`config.mk`:
```
export PLATFORM = ihp-sg13g2
export DESIGN_NAME = vga_timing_gen_flat
export DESIGN_NICKNAME = d
export VERILOG_FILES = /design/src/rtl/vga_pkg.sv /design/src/rtl/vga_timing_gen_if.sv /design/src/rtl/vga_axis_counter.sv /design/src/rtl/vga_timing_gen.sv /design/src/flat_wrapper.sv
export SDC_FILE = /design/constraint.sdc
export NUM_CORES = 1
export LEC_CHECK = 0
export ABC_CLOCK_PERIOD_IN_PS = 1400
export BUFFER_PORTS_ARGS = -buffer_cell sg13g2_buf_2
export CORE_MARGIN = 17
export CORE_UTILIZATION = 40
export DETAILED_ROUTE_END_ITERATION = 8
export PLACE_DENSITY_LB_ADDON = 0.2
export SLEW_MARGIN = 20
export SYNTH_ARGS = -nofsm -noshare
export SYNTH_HDL_FRONTEND = slang
export SYNTH_SLANG_ARGS = --single-unit
```
`constraint.sdc`:
```
create_clock -name clk -period 1.4 [get_ports clk]
set_input_delay 0.14 -clock clk [delete_from_list [all_inputs] [get_ports clk]]
set_output_delay 0.14 -clock clk [all_outputs]
set_load 0.02 [all_outputs]
```
`src/rtl/vga_pkg.sv`:
```
// Shared raster constants and the coordinate type used by the sprite/tile ROM blocks.
package vga_pkg;

  localparam int COORD_W = 10;
  typedef logic [COORD_W-1:0] coord_t;

  localparam int DEF_CLK_DIV  = 2;
  localparam int DEF_H_ACTIVE = 640;
  localparam int DEF_H_FP     = 16;
  localparam int DEF_H_SYNC   = 96;
  localparam int DEF_H_BP     = 48;
  localparam int DEF_V_ACTIVE = 480;
  localparam int DEF_V_FP     = 10;
  localparam int DEF_V_SYNC   = 2;
  localparam int DEF_V_BP     = 33;

  function automatic int axis_total(input int active, input int fp, input int sync, input int bp);
    return active + fp + sync + bp;
  endfunction

  function automatic int sync_start(input int active, input int fp);
    return active + fp;
  endfunction

  // Exclusive end of the sync pulse.
  function automatic int sync_end(input int active, input int fp, input int sync);
    return active + fp + sync;
  endfunction

  localparam int H_TOTAL      = axis_total(DEF_H_ACTIVE, DEF_H_FP, DEF_H_SYNC, DEF_H_BP);
  localparam int V_TOTAL      = axis_total(DEF_V_ACTIVE, DEF_V_FP, DEF_V_SYNC, DEF_V_BP);
  localparam int H_SYNC_START = sync_start(DEF_H_ACTIVE, DEF_H_FP);
  localparam int H_SYNC_END   = sync_end(DEF_H_ACTIVE, DEF_H_FP, DEF_H_SYNC);
  localparam int V_SYNC_START = sync_start(DEF_V_ACTIVE, DEF_V_FP);
  localparam int V_SYNC_END   = sync_end(DEF_V_ACTIVE, DEF_V_FP, DEF_V_SYNC);

endpackage

```
`src/rtl/vga_timing_gen_if.sv`:
```
// Raster output bundle: generator drives through master, renderers/DAC read through slave.
// frame_cnt exists only when VGA_FRAME_CNT_EN is defined.
interface vga_timing_gen_if;
  import vga_pkg::*;

  // No handshake: every signal is a free-running registered output; pix_en
  // qualifies the cycle on which Q_X/Q_Y step to the next pixel.
  logic   pix_en;
  logic   vga_clk;
  coord_t Q_X;
  coord_t Q_Y;
  logic   active;
  logic   hsync_n;
  logic   vsync_n;
  logic   blank_n;
  logic   sync_n;
  logic   frame_start;
`ifdef VGA_FRAME_CNT_EN
  logic [15:0] frame_cnt;
`endif

  modport master (
    output pix_en, vga_clk, Q_X, Q_Y, active, hsync_n, vsync_n, blank_n, sync_n, frame_start
`ifdef VGA_FRAME_CNT_EN
    , output frame_cnt
`endif
  );

  modport slave (
    input pix_en, vga_clk, Q_X, Q_Y, active, hsync_n, vsync_n, blank_n, sync_n, frame_start
`ifdef VGA_FRAME_CNT_EN
    , input frame_cnt
`endif
  );

endinterface

```
`src/rtl/vga_axis_counter.sv`:
```
// One raster axis: wrapping position counter with sync/active flags decoded
// from the next count so they switch on the same edge as cnt.
module vga_axis_counter
  import vga_pkg::*;
#(
  parameter int ACTIVE = DEF_H_ACTIVE,
  parameter int FP     = DEF_H_FP,
  parameter int SYNC   = DEF_H_SYNC,
  parameter int BP     = DEF_H_BP
) (
  input  logic   clk,
  input  logic   rst,
  input  logic   inc,
  output coord_t cnt,
  output logic   wrap,
  output logic   sync_n,
  output logic   in_active
);

  localparam int     TOTAL        = axis_total(ACTIVE, FP, SYNC, BP);
  localparam coord_t C_LAST       = coord_t'(TOTAL - 1);
  localparam coord_t C_ACTIVE     = coord_t'(ACTIVE);
  localparam coord_t C_SYNC_START = coord_t'(sync_start(ACTIVE, FP));
  localparam coord_t C_SYNC_END   = coord_t'(sync_end(ACTIVE, FP, SYNC));

  coord_t r_cnt;
  logic   r_sync_n;
  logic   r_in_active;
  coord_t w_next;

  assign wrap   = (r_cnt == C_LAST);
  assign w_next = wrap ? '0 : r_cnt + 1'b1;

  // Reset parks the axis on its last position so the first step lands on 0.
  always_ff @(posedge clk or posedge rst) begin
    if (rst) begin
      r_cnt       <= C_LAST;
      r_sync_n    <= 1'b1;
      r_in_active <= 1'b0;
    end else if (inc) begin
      r_cnt       <= w_next;
      r_sync_n    <= !((w_next >= C_SYNC_START) && (w_next < C_SYNC_END));
      r_in_active <= (w_next < C_ACTIVE);
    end
  end

  assign cnt       = r_cnt;
  assign sync_n    = r_sync_n;
  assign in_active = r_in_active;

endmodule

```
`src/rtl/vga_timing_gen.sv`:
```
// VGA raster timing generator: pixel-enable divider plus horizontal/vertical axis counters.
// Define VGA_FRAME_CNT_EN to add the 16-bit frame counter output.
module vga_timing_gen
  import vga_pkg::*;
#(
  parameter int CLK_DIV  = DEF_CLK_DIV,
  parameter int H_ACTIVE = DEF_H_ACTIVE,
  parameter int H_FP     = DEF_H_FP,
  parameter int H_SYNC   = DEF_H_SYNC,
  parameter int H_BP     = DEF_H_BP,
  parameter int V_ACTIVE = DEF_V_ACTIVE,
  parameter int V_FP     = DEF_V_FP,
  parameter int V_SYNC   = DEF_V_SYNC,
  parameter int V_BP     = DEF_V_BP
) (
  input  logic              clk,
  input  logic              rst,
  vga_timing_gen_if.master  o_vga
);

  localparam int DIV_W = $clog2(CLK_DIV);
  localparam logic [DIV_W-1:0] DIV_MAX  = DIV_W'(CLK_DIV - 1);
  localparam logic [DIV_W-1:0] DIV_HALF = DIV_W'(CLK_DIV / 2);

  if (axis_total(H_ACTIVE, H_FP, H_SYNC, H_BP) > 1024 ||
      axis_total(V_ACTIVE, V_FP, V_SYNC, V_BP) > 1024) begin : g_bad_total
    $error("vga_timing_gen: H_TOTAL/V_TOTAL exceed the 10-bit coordinate range");
  end
  if (CLK_DIV < 2) begin : g_bad_div
    $error("vga_timing_gen: CLK_DIV must be at least 2");
  end

  logic [DIV_W-1:0] r_div_cnt;
  logic             r_pix_en;
  logic             r_vga_clk;
  logic             r_frame_start;
  logic [DIV_W-1:0] w_div_next;

  coord_t w_h_cnt, w_v_cnt;
  logic   w_h_wrap, w_v_wrap;
  logic   w_hsync_n, w_vsync_n;
  logic   w_h_active, w_v_active;
  logic   w_v_inc;
  logic   w_frame_edge;

  assign w_div_next = (r_div_cnt == DIV_MAX) ? '0 : r_div_cnt + 1'b1;

  // pix_en/vga_clk decode the next divider value so they are flops, not gates.
  always_ff @(posedge clk or posedge rst) begin
    if (rst) begin
      r_div_cnt <= '0;
      r_pix_en  <= 1'b0;
      r_vga_clk <= 1'b0;
    end else begin
      r_div_cnt <= w_div_next;
      r_pix_en  <= (w_div_next == DIV_MAX);
      r_vga_clk <= (w_div_next >= DIV_HALF);
    end
  end

  vga_axis_counter #(
    .ACTIVE(H_ACTIVE), .FP(H_FP), .SYNC(H_SYNC), .BP(H_BP)
  ) u_h_axis (
    .clk(clk), .rst(rst), .inc(r_pix_en),
    .cnt(w_h_cnt), .wrap(w_h_wrap), .sync_n(w_hsync_n), .in_active(w_h_active)
  );

  assign w_v_inc = w_h_wrap & r_pix_en;

  vga_axis_counter #(
    .ACTIVE(V_ACTIVE), .FP(V_FP), .SYNC(V_SYNC), .BP(V_BP)
  ) u_v_axis (
    .clk(clk), .rst(rst), .inc(w_v_inc),
    .cnt(w_v_cnt), .wrap(w_v_wrap), .sync_n(w_vsync_n), .in_active(w_v_active)
  );

  // Both axes at their last position means the coming step lands on (0,0).
  assign w_frame_edge = r_pix_en & w_h_wrap & w_v_wrap;

  always_ff @(posedge clk or posedge rst) begin
    if (rst) begin
      r_frame_start <= 1'b0;
    end else if (r_pix_en) begin
      r_frame_start <= w_h_wrap & w_v_wrap;
    end
  end

`ifdef VGA_FRAME_CNT_EN
  logic [15:0] r_frame_cnt;

  always_ff @(posedge clk or posedge rst) begin
    if (rst) begin
      r_frame_cnt <= '0;
    end else if (w_frame_edge) begin
      r_frame_cnt <= r_frame_cnt + 16'd1;
    end
  end

  assign o_vga.frame_cnt = r_frame_cnt;
`else
  logic w_frame_edge_unused;
  assign w_frame_edge_unused = w_frame_edge;
`endif

  // Both in_active flops update on the same pix_en edge, so the AND is skew-free.
  assign o_vga.pix_en      = r_pix_en;
  assign o_vga.vga_clk     = r_vga_clk;
  assign o_vga.Q_X         = w_h_cnt;
  assign o_vga.Q_Y         = w_v_cnt;
  assign o_vga.active      = w_h_active & w_v_active;
  assign o_vga.blank_n     = w_h_active & w_v_active;
  assign o_vga.hsync_n     = w_hsync_n;
  assign o_vga.vsync_n     = w_vsync_n;
  assign o_vga.sync_n      = 1'b0;
  assign o_vga.frame_start = r_frame_start;

endmodule

```
`src/flat_wrapper.sv`:
```
// flat-port wrapper written by rule: the top's interface ports become plain ports
module vga_timing_gen_flat import vga_pkg::*;
#(
  parameter int CLK_DIV  = DEF_CLK_DIV,
  parameter int H_ACTIVE = DEF_H_ACTIVE,
  parameter int H_FP     = DEF_H_FP,
  parameter int H_SYNC   = DEF_H_SYNC,
  parameter int H_BP     = DEF_H_BP,
  parameter int V_ACTIVE = DEF_V_ACTIVE,
  parameter int V_FP     = DEF_V_FP,
  parameter int V_SYNC   = DEF_V_SYNC,
  parameter int V_BP     = DEF_V_BP
)
  (clk, rst, o_vga_pix_en, o_vga_vga_clk, o_vga_Q_X, o_vga_Q_Y, o_vga_active, o_vga_hsync_n, o_vga_vsync_n, o_vga_blank_n, o_vga_sync_n, o_vga_frame_start);
  vga_timing_gen_if o_vga_i ();
  input  logic clk;
  input  logic rst;
  output wire logic [$bits(o_vga_i.pix_en)-1:0] o_vga_pix_en;
  output wire logic [$bits(o_vga_i.vga_clk)-1:0] o_vga_vga_clk;
  output wire logic [$bits(o_vga_i.Q_X)-1:0] o_vga_Q_X;
  output wire logic [$bits(o_vga_i.Q_Y)-1:0] o_vga_Q_Y;
  output wire logic [$bits(o_vga_i.active)-1:0] o_vga_active;
  output wire logic [$bits(o_vga_i.hsync_n)-1:0] o_vga_hsync_n;
  output wire logic [$bits(o_vga_i.vsync_n)-1:0] o_vga_vsync_n;
  output wire logic [$bits(o_vga_i.blank_n)-1:0] o_vga_blank_n;
  output wire logic [$bits(o_vga_i.sync_n)-1:0] o_vga_sync_n;
  output wire logic [$bits(o_vga_i.frame_start)-1:0] o_vga_frame_start;
  assign o_vga_pix_en = o_vga_i.pix_en;
  assign o_vga_vga_clk = o_vga_i.vga_clk;
  assign o_vga_Q_X = o_vga_i.Q_X;
  assign o_vga_Q_Y = o_vga_i.Q_Y;
  assign o_vga_active = o_vga_i.active;
  assign o_vga_hsync_n = o_vga_i.hsync_n;
  assign o_vga_vsync_n = o_vga_i.vsync_n;
  assign o_vga_blank_n = o_vga_i.blank_n;
  assign o_vga_sync_n = o_vga_i.sync_n;
  assign o_vga_frame_start = o_vga_i.frame_start;
  vga_timing_gen #(.CLK_DIV(CLK_DIV), .H_ACTIVE(H_ACTIVE), .H_FP(H_FP), .H_SYNC(H_SYNC), .H_BP(H_BP), .V_ACTIVE(V_ACTIVE), .V_FP(V_FP), .V_SYNC(V_SYNC), .V_BP(V_BP)) u_core (.clk(clk), .rst(rst), .o_vga(o_vga_i));
endmodule
```
Yosys cells after proc, flatten, opt, wreduce, memory -nomap -nowiden:

Cells that the tools add are included.

* $add $sub $neg: 3
* order comparisons: 7
* eq/ne operators: 2
* muxes and demuxes: 3
* bitwise logic cells: 3
* reduce and logical (&&, ||, !) cells: 4

Operators by type and width (number)
* adder 10 x 1 -> 10 bit (second input constant): 2
* equality test 10 bit (second input constant): 2
* < comparator 10 bit (second input constant): 2
* < comparator 10 x 9 -> 1 bit (second input constant): 2
* two-way mux 10 bit: 2
* greater-or-equal comparator 10 bit (second input constant): 1
* greater-or-equal comparator 10 x 9 -> 1 bit (second input constant): 1
* AND 1 bit: 3
* logical AND 1 bit: 2
* zero test 1 bit: 2
* adder 1 bit (second input constant): 1
* greater-or-equal comparator 1 bit (second input constant): 1
* two-way mux 1 bit: 1

* register bits: 27
* input bits: 2
* output and inout bits: 28
* word-level logic and storage cells: 31

Longest topological paths before layout:

Gate-level depths: netlist (run 1).

* depth in word-level cells: 5
* mapped depth: 8

By module:

Synthesis (run 1) repeated with hierarchy kept, for this count alone.

* cell total of the unflattened synthesis: 148
* area, all modules: 2481.9 um2

By module, submodules not included
* vga_axis_counter at u_core.u_h_axis: instances 1, cells each 72, area an instance 1155.7 um2, seq. area each 587.9 um2
* vga_axis_counter at u_core.u_v_axis: instances 1, cells each 64, area an instance 1146.7 um2, seq. area each 587.9 um2
* vga_timing_gen: instances 1, cells each 12, area an instance 179.6 um2, seq. area each 98.0 um2

Worst setup path after synthesis (run 1):

OpenSTA, ideal clock, no wires.

* path kind: reg2reg
* start point: register u_core.u_h_axis.r_cnt[1], in the netlist u_core.u_h_axis.cnt[1]
* end point: register u_core.u_v_axis.r_in_active, in the netlist u_core.u_v_axis.in_active
* arrival: 1076 ps
* slack: 196 ps
* cell stages (with the launch flop): 9
* buffers on the path: 3
* clock period less this slack: 1204 ps
* cells stage by stage: dfrbpq_1 -> or4_1 -> buf_4 -> or3_1 -> buf_4 -> or2_1 -> buf_4 -> a21o_1 -> o21ai_1

* longest elaborated chain between the ends: 2

Ends and longest elaborated chain
* from (decl): RTL line vga_axis_counter.sv:26 `coord_t r_cnt;`
* from (signal assigned): RTL line vga_axis_counter.sv:41 `r_cnt <= w_next;`
* equality test 10 bit: RTL line vga_axis_counter.sv:31 `assign wrap = (r_cnt == C_LAST);`
* AND 1 bit: RTL line vga_timing_gen.sv:68 `assign w_v_inc = w_h_wrap & r_pix_en;`
* to (signal assigned): RTL line vga_axis_counter.sv:43 `r_in_active <= (w_next < C_ACTIVE);`
* to (decl): RTL line vga_axis_counter.sv:28 `logic r_in_active;`

Every way passes these cells.
A chain may end at the register's enable or synchronous reset.

Worst setup path after layout (run 1):

* start point: register u_core.u_h_axis.r_cnt[1], in the netlist u_core.u_h_axis.cnt[1]
* end point: register u_core.u_h_axis.r_sync_n, in the netlist u_core.u_h_axis.sync_n

* longest elaborated chain between the ends: 5

Ends and longest elaborated chain
* adder 10 x 1 -> 10 bit or equality test 10 bit (tied branches): RTL line vga_axis_counter.sv:32, vga_axis_counter.sv:31
* two-way mux 10 bit *: RTL line vga_axis_counter.sv:32 `assign w_next = wrap ? '0 : r_cnt + 1'b1;`
* greater-or-equal comparator 10 bit or < comparator 10 bit (tied branches): RTL line vga_axis_counter.sv:42 `r_sync_n <= !((w_next >= C_SYNC_START) && (w_next < C_SYNC_END));`
* logical AND 1 bit *: RTL line vga_axis_counter.sv:42
* zero test 1 bit *: RTL line vga_axis_counter.sv:42
* to (signal assigned): RTL line vga_axis_counter.sv:42
* to (decl): RTL line vga_axis_counter.sv:27 `logic r_sync_n;`

Every way passes the cells marked *; elsewhere a longest branch is shown, timed or not.

==> results of run 1 <==
==> worst paths after layout <==
kind	endpoint	startpoint	cells past startpoint	slack, ns
worst min register to register	u_core.o_vga.frame_start$_DFFE_PP0P_	u_core.o_vga.frame_start$_DFFE_PP0P_	2	0.29
min in group clk	u_core.o_vga.frame_start$_DFFE_PP0P_	u_core.o_vga.frame_start$_DFFE_PP0P_	2	0.29
worst max-delay path	u_core.u_h_axis.sync_n$_DFFE_PP1P_	u_core.u_h_axis.cnt[1]$_DFFE_PP1P_	6	0.11
max in group asynchronous	u_core.u_h_axis.in_active$_DFFE_PP0P_	rst	3	0.85
worst min-delay path	u_core.u_v_axis.cnt[5]$_DFFE_PP0P_	rst	2	0.24
worst max register to register	u_core.u_h_axis.sync_n$_DFFE_PP1P_	u_core.u_h_axis.cnt[1]$_DFFE_PP1P_	6	0.11
==> logic make-up (layout without fill, tap and decap cells) <==
kind of cell | Yosys count | count (layout) | share of synthesized area
flip-flops | 26 | 26 | 0.521
multiplexers | 1 | 1 | 0.00742
buffers and inverters | 23 | 59 | 0.0645
AO/OA/AOI/OAI | 24 | 24 | 0.100
AND/OR/NAND/NOR | 60 | 60 | 0.221
other | 1 | 1 | 0.00297
XOR/XNOR | 14 | 14 | 0.0831
==> state kept, by name, summed over array words and instances, names as in the netlist <==
signal and count:
u_core.o_vga.frame_start 1, u_core.r_div_cnt 1, u_core.u_h_axis.cnt 10, u_core.u_h_axis.in_active 1, u_core.u_h_axis.sync_n 1, u_core.u_v_axis.cnt 10
u_core.u_v_axis.in_active 1, u_core.u_v_axis.sync_n 1
==> routing by layer <==
layer / wire length [um] / vias up / GRT usage
Metal5: 0 / - / 0
Metal2: 2140 / 472 / 0.115
Metal3: 1930 / 11 / 0.0818
Metal4: 76 / 0 / 0
Metal1: - / 592 / -
==> layout by cell type, fill, tap and decap left out, drive strengths merged <==
master and n:
xnor2 9, inv 19, or4 2, nand3 5, nand2 15, mux2 1
nor2b 1, buf 40, xor2 5, nand2b 2, a21oi 2, o21ai 15
nor4 4, a21o 4, or3 1, or2 2, a22oi 1, and2 4
and4 1, nor3 8, and3 1, nand4 4, nor2 10, dfrbpq 26
tielo 1, a221oi 2
==> critical path, stage by stage, from the launching register on <==
cell      delay, ns
dfrbpq_1       0.22
or4_1          0.24
buf_1          0.14
nor3_1         0.14
xnor2_1        0.09
nor4_1         0.20
a21o_1         0.16
==> area by class of cell <==
| type | instances | area share |
|---|---|---|
| clock inverter | 2 | 0.00393 |
| clock buffer | 5 | 0.0262 |
| sequential | 26 | 0.460 |
| timing repair buffer | 35 | 0.110 |
| inverter | 17 | 0.0334 |
| tie | 1 | 0.00262 |
| multi-input combinational | 99 | 0.364 |
==> per-stage QoR <==
step           instances   util  instance area (um^2)  hold WS (ns)  total power [uW]
6_report             185  0.471                  2770         0.240              1280
5_1_grt              185  0.471                  2770         0.250              1310
4_1_cts              185  0.471                  2770         0.244              1290
3_5_place_dp         178  0.457                  2690         0.279               993
3_3_place_gp         178  0.457                  2690         0.272               992
2_1_floorplan        149      -                  2450         0.258               988
==> where the power goes <==
part | internal, uW | switching (uW) | total (uW)
logic | 2.08 | 11.2 | 13.3
clock network | 136 | 162 | 298
registers | 967 | 0 | 967
==> impl_metrics.yaml, run 1 <==
global_route:
  first_global_vias: 1116
  antenna_found_initial: 0
  grt_max_degree: 9
  grt_pass1_wl_mm: 6.70
  track_usage: 0.0482
  grt_overflow_total: 0
yosys:
  synthFlopType: "dfrbpq_1"
  syn_area_per_cell_um2: 16.4
  synth.distinct_cells: 28
  syn_inst: 149
  ys_seq_area_frac: 0.521
  synth_seq_cells: 26
  synthesis.nets: 151
  yosys.area.top_type: "dfrbpq_1"
  synth_top_area_share: 0.521
  synth.most_common_cell: "dfrbpq_1"
  synthTopCellsByCount: "dfrbpq_1, inv_1, nand2_1, o21ai_1"
  synthTopCellsByArea: "dfrbpq_1, o21ai_1, xnor2_1, nand2_1, inv_1"
  netlist_area_um2: 2450
  ys_warn_count: 1
cts:
  cts_setup_buffers: 0
  cts_inserted_buffers: 5
  clock_sinks: 26
  ctsLongestPathBuffers: 2
  holdBufCountCts: 0
  cts-root-buf: "buf_4"
  cts.clk_slew.worst_paths_ns: 0.05
  htreeDepth: 2
  clock_latency_ns: 0.20
  ctsResizeCount: 0
  cts_tree: "done"
timing:
  maxSlewViolCount: 0
  slew_headroom: 0.904
  period_minus_slack_ns: 1.29
  setup_ws_ns: 0.113
  finalSetupViolCount: 0
  fin_crit_sh: 0.919
  tns_ns: 0
  skew_ns: 0.00459
  max_freq_mhz: 777
  finalHoldViolCount: 0
  tightestPinTransition_ns: 0.241
  drv_fanout: 0
  rsz0062_at_grt: "no"
worst_setup_path:
  cp-start-kind: "register"
  critical_path_class: "register to register"
  worstPathRequired_ns: 1.48
  endpoint_kind: "register"
  crit_fanout: 7
  cp.arrival_ns: 1.37
placement:
  numPortBuffers: 28
  gp_congestion: 0.465
  hpwlAfterDp_mm: 3.12
  dp_slack_ns: 0.182
floorplan:
  die_area_um2: 12600
  die_x_um: 112
  rows: 20
  tap_cells: 0
  top_level_ports: 30
  die_y_um: 112
  core_um2: 5880
  start_util: 0.416
pwr:
  p_per_area_nw_per_um2: 462
  p_leak_uw: 0.204
  irDropWorstVdd_uv: 6100
drt:
  drcViolationCount: 0
  ant_nets: 0
  vias: 1075
  viasPerCell: 5.81
  wl_per_cell_um: 22.4
  first_pass_iters: 4
  drtIter0Drc: 34
  routed_wl_mm: 4.15
layout:
  area_growth_pct: 13.2
  nets: 187
  multiInputGateArea_um2: 1010
  drive_above_1_share: 0.184
  seq_area_um2: 1270
  nFillCells: 365
  diodes: 0
status:
  status: "completed"
hold_path:
  hold_path_class: "primary input to async pin"
run:
  maxCapViolCount: 0
Power figures use the tool's default switching activity.
==> run 2, diff against run 1 <==
--- a/config.mk
+++ b/config.mk
@@ -6,7 +6,7 @@
 export NUM_CORES = 1
 export LEC_CHECK = 0
 export ABC_CLOCK_PERIOD_IN_PS = 1400
-export BUFFER_PORTS_ARGS = -buffer_cell sg13g2_buf_2
+export BUFFER_PORTS_ARGS = -buffer_cell sg13g2_buf_4
 export CORE_MARGIN = 17
 export CORE_UTILIZATION = 40
 export DETAILED_ROUTE_END_ITERATION = 8
==> run 2 against run 1 <==
Net effect: via count rose by 2.6%; worst hold slack better by 0.049 ns; clock skew grew 0.0026 ns; worst setup slack better by 0.035 ns; clock-buffer cell count is the same; first-iteration DRC count up 56%; critical endpoint unchanged; largest power group unchanged.
==> impl_metrics.yaml, run 2 (synthesized netlist as in run 1, its figures left out) <==
worst_setup_path:
  crit_fanout: 7
  cp.arrival_ns: 1.33
  r2r_slack_ns: 0.15
  endpoint_kind: "register"
  rr_endpoint: "u_core.u_h_axis.sync_n$_DFFE_PP1P_"
  worst_r2r_path_depth: 6
  critical_path_class: "register to register"
  reg2reg_from: "u_core.u_h_axis.cnt[1]$_DFFE_PP1P_"
  worstPathRequired_ns: 1.48
  cp-start-kind: "register"
floorplan:
  tap_cells: 0
  start_util: 0.416
  die_x_um: 112
  rows: 20
  top_level_ports: 30
  die_y_um: 112
  die_area_um2: 12600
  core_um2: 5880
run:
  maxCapViolCount: 0
timing:
  maxSlewViolCount: 0
  period_minus_slack_ns: 1.25
  holdWs_ns: 0.289
  finalHoldViolCount: 0
  tightestPinTransition_ns: 0.232
  finalSetupViolCount: 0
  tns_ns: 0
  setup_ws_ns: 0.149
  rsz0062_at_grt: "no"
  max_freq_mhz: 799
  drv_fanout: 0
  fin_crit_sh: 0.894
  skew_ns: 0.00718
  slew_headroom: 0.908
layout:
  final_cell_area_um2: 2920
  area_growth_pct: 19.4
  layout_common_cells: "buf_4, dfrbpq_1, inv_1"
  nets: 187
  utilization: 0.497
  final_common_cell: "buf_4"
  drive_above_1_share: 0.184
  diodes: 0
pwr:
  irDropWorstVdd_uv: 3250
  p_per_area_nw_per_um2: 437
  p_leak_uw: 0.198
cts:
  cts_tree: "done"
  cts-root-buf: "buf_4"
  htreeDepth: 2
  holdBufCountCts: 0
  clock_latency_ns: 0.20
  ctsResizeCount: 0
  cts.clk_slew.worst_paths_ns: 0.05
  cts_inserted_buffers: 5
  ctsLongestPathBuffers: 2
  clock_sinks: 26
  cts_setup_buffers: 0
drt:
  viasPerCell: 5.96
  first_pass_iters: 4
  wl_per_cell_um: 22.9
  ant_nets: 0
  vias: 1103
  drtIter0Drc: 53
  routed_wl_mm: 4.24
  drcViolationCount: 0
global_route:
  track_usage: 0.0506
  grt_pass1_wl_mm: 6.96
  grt_overflow_total: 0
  first_global_vias: 1128
  antenna_found_initial: 0
  grt_max_degree: 9
placement:
  numPortBuffers: 28
  dpl_cell_area_um2: 2840
  hpwlAfterDp_mm: 3.29
  dp_slack_ns: 0.181
  gp_congestion: 0.466
status:
  status: "completed"
hold_path:
  hold_path_class: "primary input to async pin"
-- run 2: per-stage QoR --
step / cells / total power [uW]
after global routing: 185 / 1310
after CTS: 185 / 1280
after floorplan: 149 / 988
final: 185 / 1280
after detailed placement: 178 / 994
after global placement: 178 / 993
-- run 2: final cells by class --
cell class / instances / area, um^2
Fill cell: 355 / 2960
Tie cell: 1 / 7.26
Clock buffer: 5 / 72.6
Clock inverter: 2 / 10.9
Timing Repair Buffer: 35 / 457
Sequential cell: 26 / 1270
Inverter: 17 / 92.5
Multi-Input combinational cell: 99 / 1010
-- run 2: how the worst max path moves through the flow --
stage / from / end / slack, ns / depth (start not counted)
2_1_floorplan: u_core.u_h_axis.cnt[1]$_DFFE_PP1P_ / u_core.u_v_axis.in_active$_DFFE_PP0P_ / 0.20 / 8
3_3_place_gp: u_core.u_h_axis.cnt[1]$_DFFE_PP1P_ / u_core.u_h_axis.sync_n$_DFFE_PP1P_ / 0.23 / 6
3_5_place_dp: u_core.u_h_axis.cnt[1]$_DFFE_PP1P_ / u_core.u_h_axis.sync_n$_DFFE_PP1P_ / 0.18 / 6
4_1_cts: u_core.u_h_axis.cnt[1]$_DFFE_PP1P_ / u_core.u_h_axis.sync_n$_DFFE_PP1P_ / 0.15 / 6
5_1_grt: u_core.u_h_axis.cnt[1]$_DFFE_PP1P_ / u_core.u_h_axis.sync_n$_DFFE_PP1P_ / 0.05 / 6
6_report: u_core.u_h_axis.cnt[1]$_DFFE_PP1P_ / u_core.u_h_axis.sync_n$_DFFE_PP1P_ / 0.15 / 6
-- run 2: layer usage --
metal,wire [um],GRT usage,vias to the layer above
Metal2,2150,0.122,502
Metal4,70,0,0
Metal5,0,0,-
Metal1,-,-,589
Metal3,2020,0.0850,12
-- run 2: critical path: stages (launching register included) --
cell	delay, ns
dfrbpq_1	0.23
or4_1	0.24
buf_1	0.14
nor3_1	0.14
xnor2_1	0.08
nor4_1	0.16
a21o_1	0.15
-- run 2: power breakdown --
| group | switching (uW) | internal (uW) |
|---|---|---|
| clock network | 158 | 136 |
| logic | 11.2 | 2.68 |
| registers | 0 | 967 |
| total | 169 | 1110 |
==> run 3, diff against run 2 <==
--- a/config.mk
+++ b/config.mk
@@ -14,4 +14,5 @@
 export SLEW_MARGIN = 20
 export SYNTH_ARGS = -nofsm -noshare
 export SYNTH_HDL_FRONTEND = slang
+export SYNTH_HIERARCHICAL = 1
 export SYNTH_SLANG_ARGS = --single-unit
==> run 3 against run 2 <==
Net effect: final cell count grew 7.0%; critical path type unchanged; largest power group unchanged; design area grew 5.1%; highest routed layer unchanged; clock-buffer cell count grew 1; routed wire length grew 3.0%; maximum frequency shrank 5.7%; core utilization grew 2.2 points.
==> impl_metrics.yaml, run 3 <==
placement:
  gp_congestion: 0.469
  hpwlAfterDp_mm: 3.41
  numPortBuffers: 28
layout:
  seq_area_um2: 1280
  diodes: 0
  nFillCells: 353
  final_common_cell: "buf_4"
  multiInputGateArea_um2: 1030
  drive_above_1_share: 0.222
  nets: 199
  area_growth_pct: 23.7
  layout_common_cells: "buf_4, inv_1, dfrbpq_1"
yosys:
  syn_area_per_cell_um2: 16.8
  syn_inst: 148
  ys_seq_area_frac: 0.513
  yosys.area.top_type: "dfrbpq_1"
  ys_warn_count: 6
  synth.most_common_cell: "dfrbpq_1"
  synth_top_area_share: 0.513
  netlist_area_um2: 2480
  synthesis.nets: 150
  synthTopCellsByCount: "dfrbpq_1, inv_1, o21ai_1"
  synth_seq_cells: 26
  synthTopCellsByArea: "dfrbpq_1, xnor2_1, inv_1, o21ai_1, nand2_1"
  synth.distinct_cells: 32
  synthFlopType: "dfrbpq_1"
timing:
  period_minus_slack_ns: 1.33
  drv_fanout: 0
  finalSetupViolCount: 0
  skew_ns: 0.00475
  slew_headroom: 0.884
  finalHoldViolCount: 0
  fin_crit_sh: 0.948
  tns_ns: 0
  rsz0062_at_grt: "yes"
  maxSlewViolCount: 0
  tightestPinTransition_ns: 0.292
  max_freq_mhz: 753
cts:
  holdBufCountCts: 0
  clock_sinks: 26
  clock_latency_ns: 0.19
  cts.clk_slew.worst_paths_ns: 0.05
  cts_inserted_buffers: 5
  ctsLongestPathBuffers: 2
  cts_tree: "done"
  cts-root-buf: "buf_4"
  htreeDepth: 2
global_route:
  first_global_vias: 1187
  grt_max_degree: 9
  antenna_found_initial: 0
  track_usage: 0.0497
  grt_overflow_total: 0
  grt_pass1_wl_mm: 6.99
  metal4_usage: 0
  use_metal2: 0.123
  groute.layer.metal3.usage: 0.0812
  grt_busiest_layer: "Metal2"
drt:
  vias: 1152
  viasPerCell: 5.82
  route.metal3.wl_mm: 2.00
  first_pass_iters: 4
  drcViolationCount: 0
  wl_per_cell_um: 22.0
  metal4WireLength_um: 73
  metal2_length_mm: 2.29
  routed_wl_mm: 4.36
  drtIter0Drc: 26
  ant_nets: 0
status:
  status: "completed"
floorplan:
  die_y_um: 113
  die_x_um: 113
  core_um2: 5910
  start_util: 0.420
  top_level_ports: 30
  tap_cells: 0
  rows: 20
  die_area_um2: 12700
worst_setup_path:
  cp_slowest_stage_delay_ns: 0.21
  cp-start-kind: "register"
  cp.arrival_ns: 1.41
  worstPathRequired_ns: 1.48
  critical_path_class: "register to register"
  crit_fanout: 4
  crit_chain: "or4_1 -> nor4_2 -> and2_2 -> nand3_1 -> nor3_2 -> nand4_1 -> xnor2_1"
  crit_slowest_cell: "or4_1"
  endpoint_kind: "register"
  crit_buf_inv: 0
  critPathTopFamily: "simple AND/OR/NAND/NOR gates"
run:
  maxCapViolCount: 0
hold_path:
  hold_path_class: "primary input to async pin"
pwr:
  p_leak_uw: 0.191
  irDropWorstVdd_uv: 3790
  p_per_area_nw_per_um2: 420
  power.total_uw: 1290
run 3: final cells by class:
class,instances,share of cell area
clock buffer,6,0.0260
inverter,20,0.0355
multi-input combinational,95,0.335
tie,1,0.00236
sequential,26,0.417
timing repair buffer,48,0.180
clock inverter,2,0.00355
run 3: timing repair:
action | CTS | global route
resized for setup | 0 | 3
setup endpoints to repair | 0 | 4
setup buffers | 0 | 2
run 3: cells by family (layout without fill, tap and decap cells):
family,Yosys count,count (layout),synth area share
simple gates,58,58,0.225
compound gates,21,21,0.0862
xor+xnor,13,13,0.0760
mux,3,3,0.0227
other cells,1,1,0.00292
buf+inv,26,76,0.0738
flops,26,26,0.513
run 3: power by group:
part / switching [uW] / total [uW] / internal, uW
sequential: 0 / 967 / 967
combinational: 11.4 / 14.0 / 2.54
clock: 163 / 308 / 145
run 3: through the flow:
stage	instances	cell area, um^2	hold slack, ns	worst slack (ns)	utilization
3_3_place_gp	188	2950	0.280	0.106	0.499
6_report	198	3070	0.178	0.0725	0.519
2_1_floorplan	148	2490	0.267	-0.0922	-
4_1_cts	196	3040	0.167	0.0643	0.514
3_5_place_dp	188	2950	0.288	0.0849	0.499
5_1_grt	198	3070	0.168	-0.0684	0.519
run 3: worst paths after layout:
path | from | to | slack [ns] | cells past startpoint
hold reg to reg | u_core/u_h_axis/sync_n$_DFFE_PP1P_ | u_core/u_h_axis/sync_n$_DFFE_PP1P_ | 0.30 | 2
setup / recovery | u_core/u_h_axis/cnt[9]$_DFFE_PP1P_ | u_core/u_v_axis/cnt[8]$_DFFE_PP0P_ | 0.07 | 7
min in group clk | u_core/u_h_axis/sync_n$_DFFE_PP1P_ | u_core/u_h_axis/sync_n$_DFFE_PP1P_ | 0.30 | 2
max in group asynchronous | rst | u_core/u_v_axis/sync_n$_DFFE_PP1P_ | 0.84 | 3
hold / removal | rst | u_core/o_vga.pix_en$_DFF_PP0_ | 0.18 | 2
setup reg to reg | u_core/u_h_axis/cnt[9]$_DFFE_PP1P_ | u_core/u_v_axis/cnt[8]$_DFFE_PP0P_ | 0.07 | 7
run 3: routing by layer:
metal,part of all wire,vias up
Metal4,0.017,0
Metal2,0.52,521
Metal1,-,615
Metal3,0.46,16
Metal5,0,-
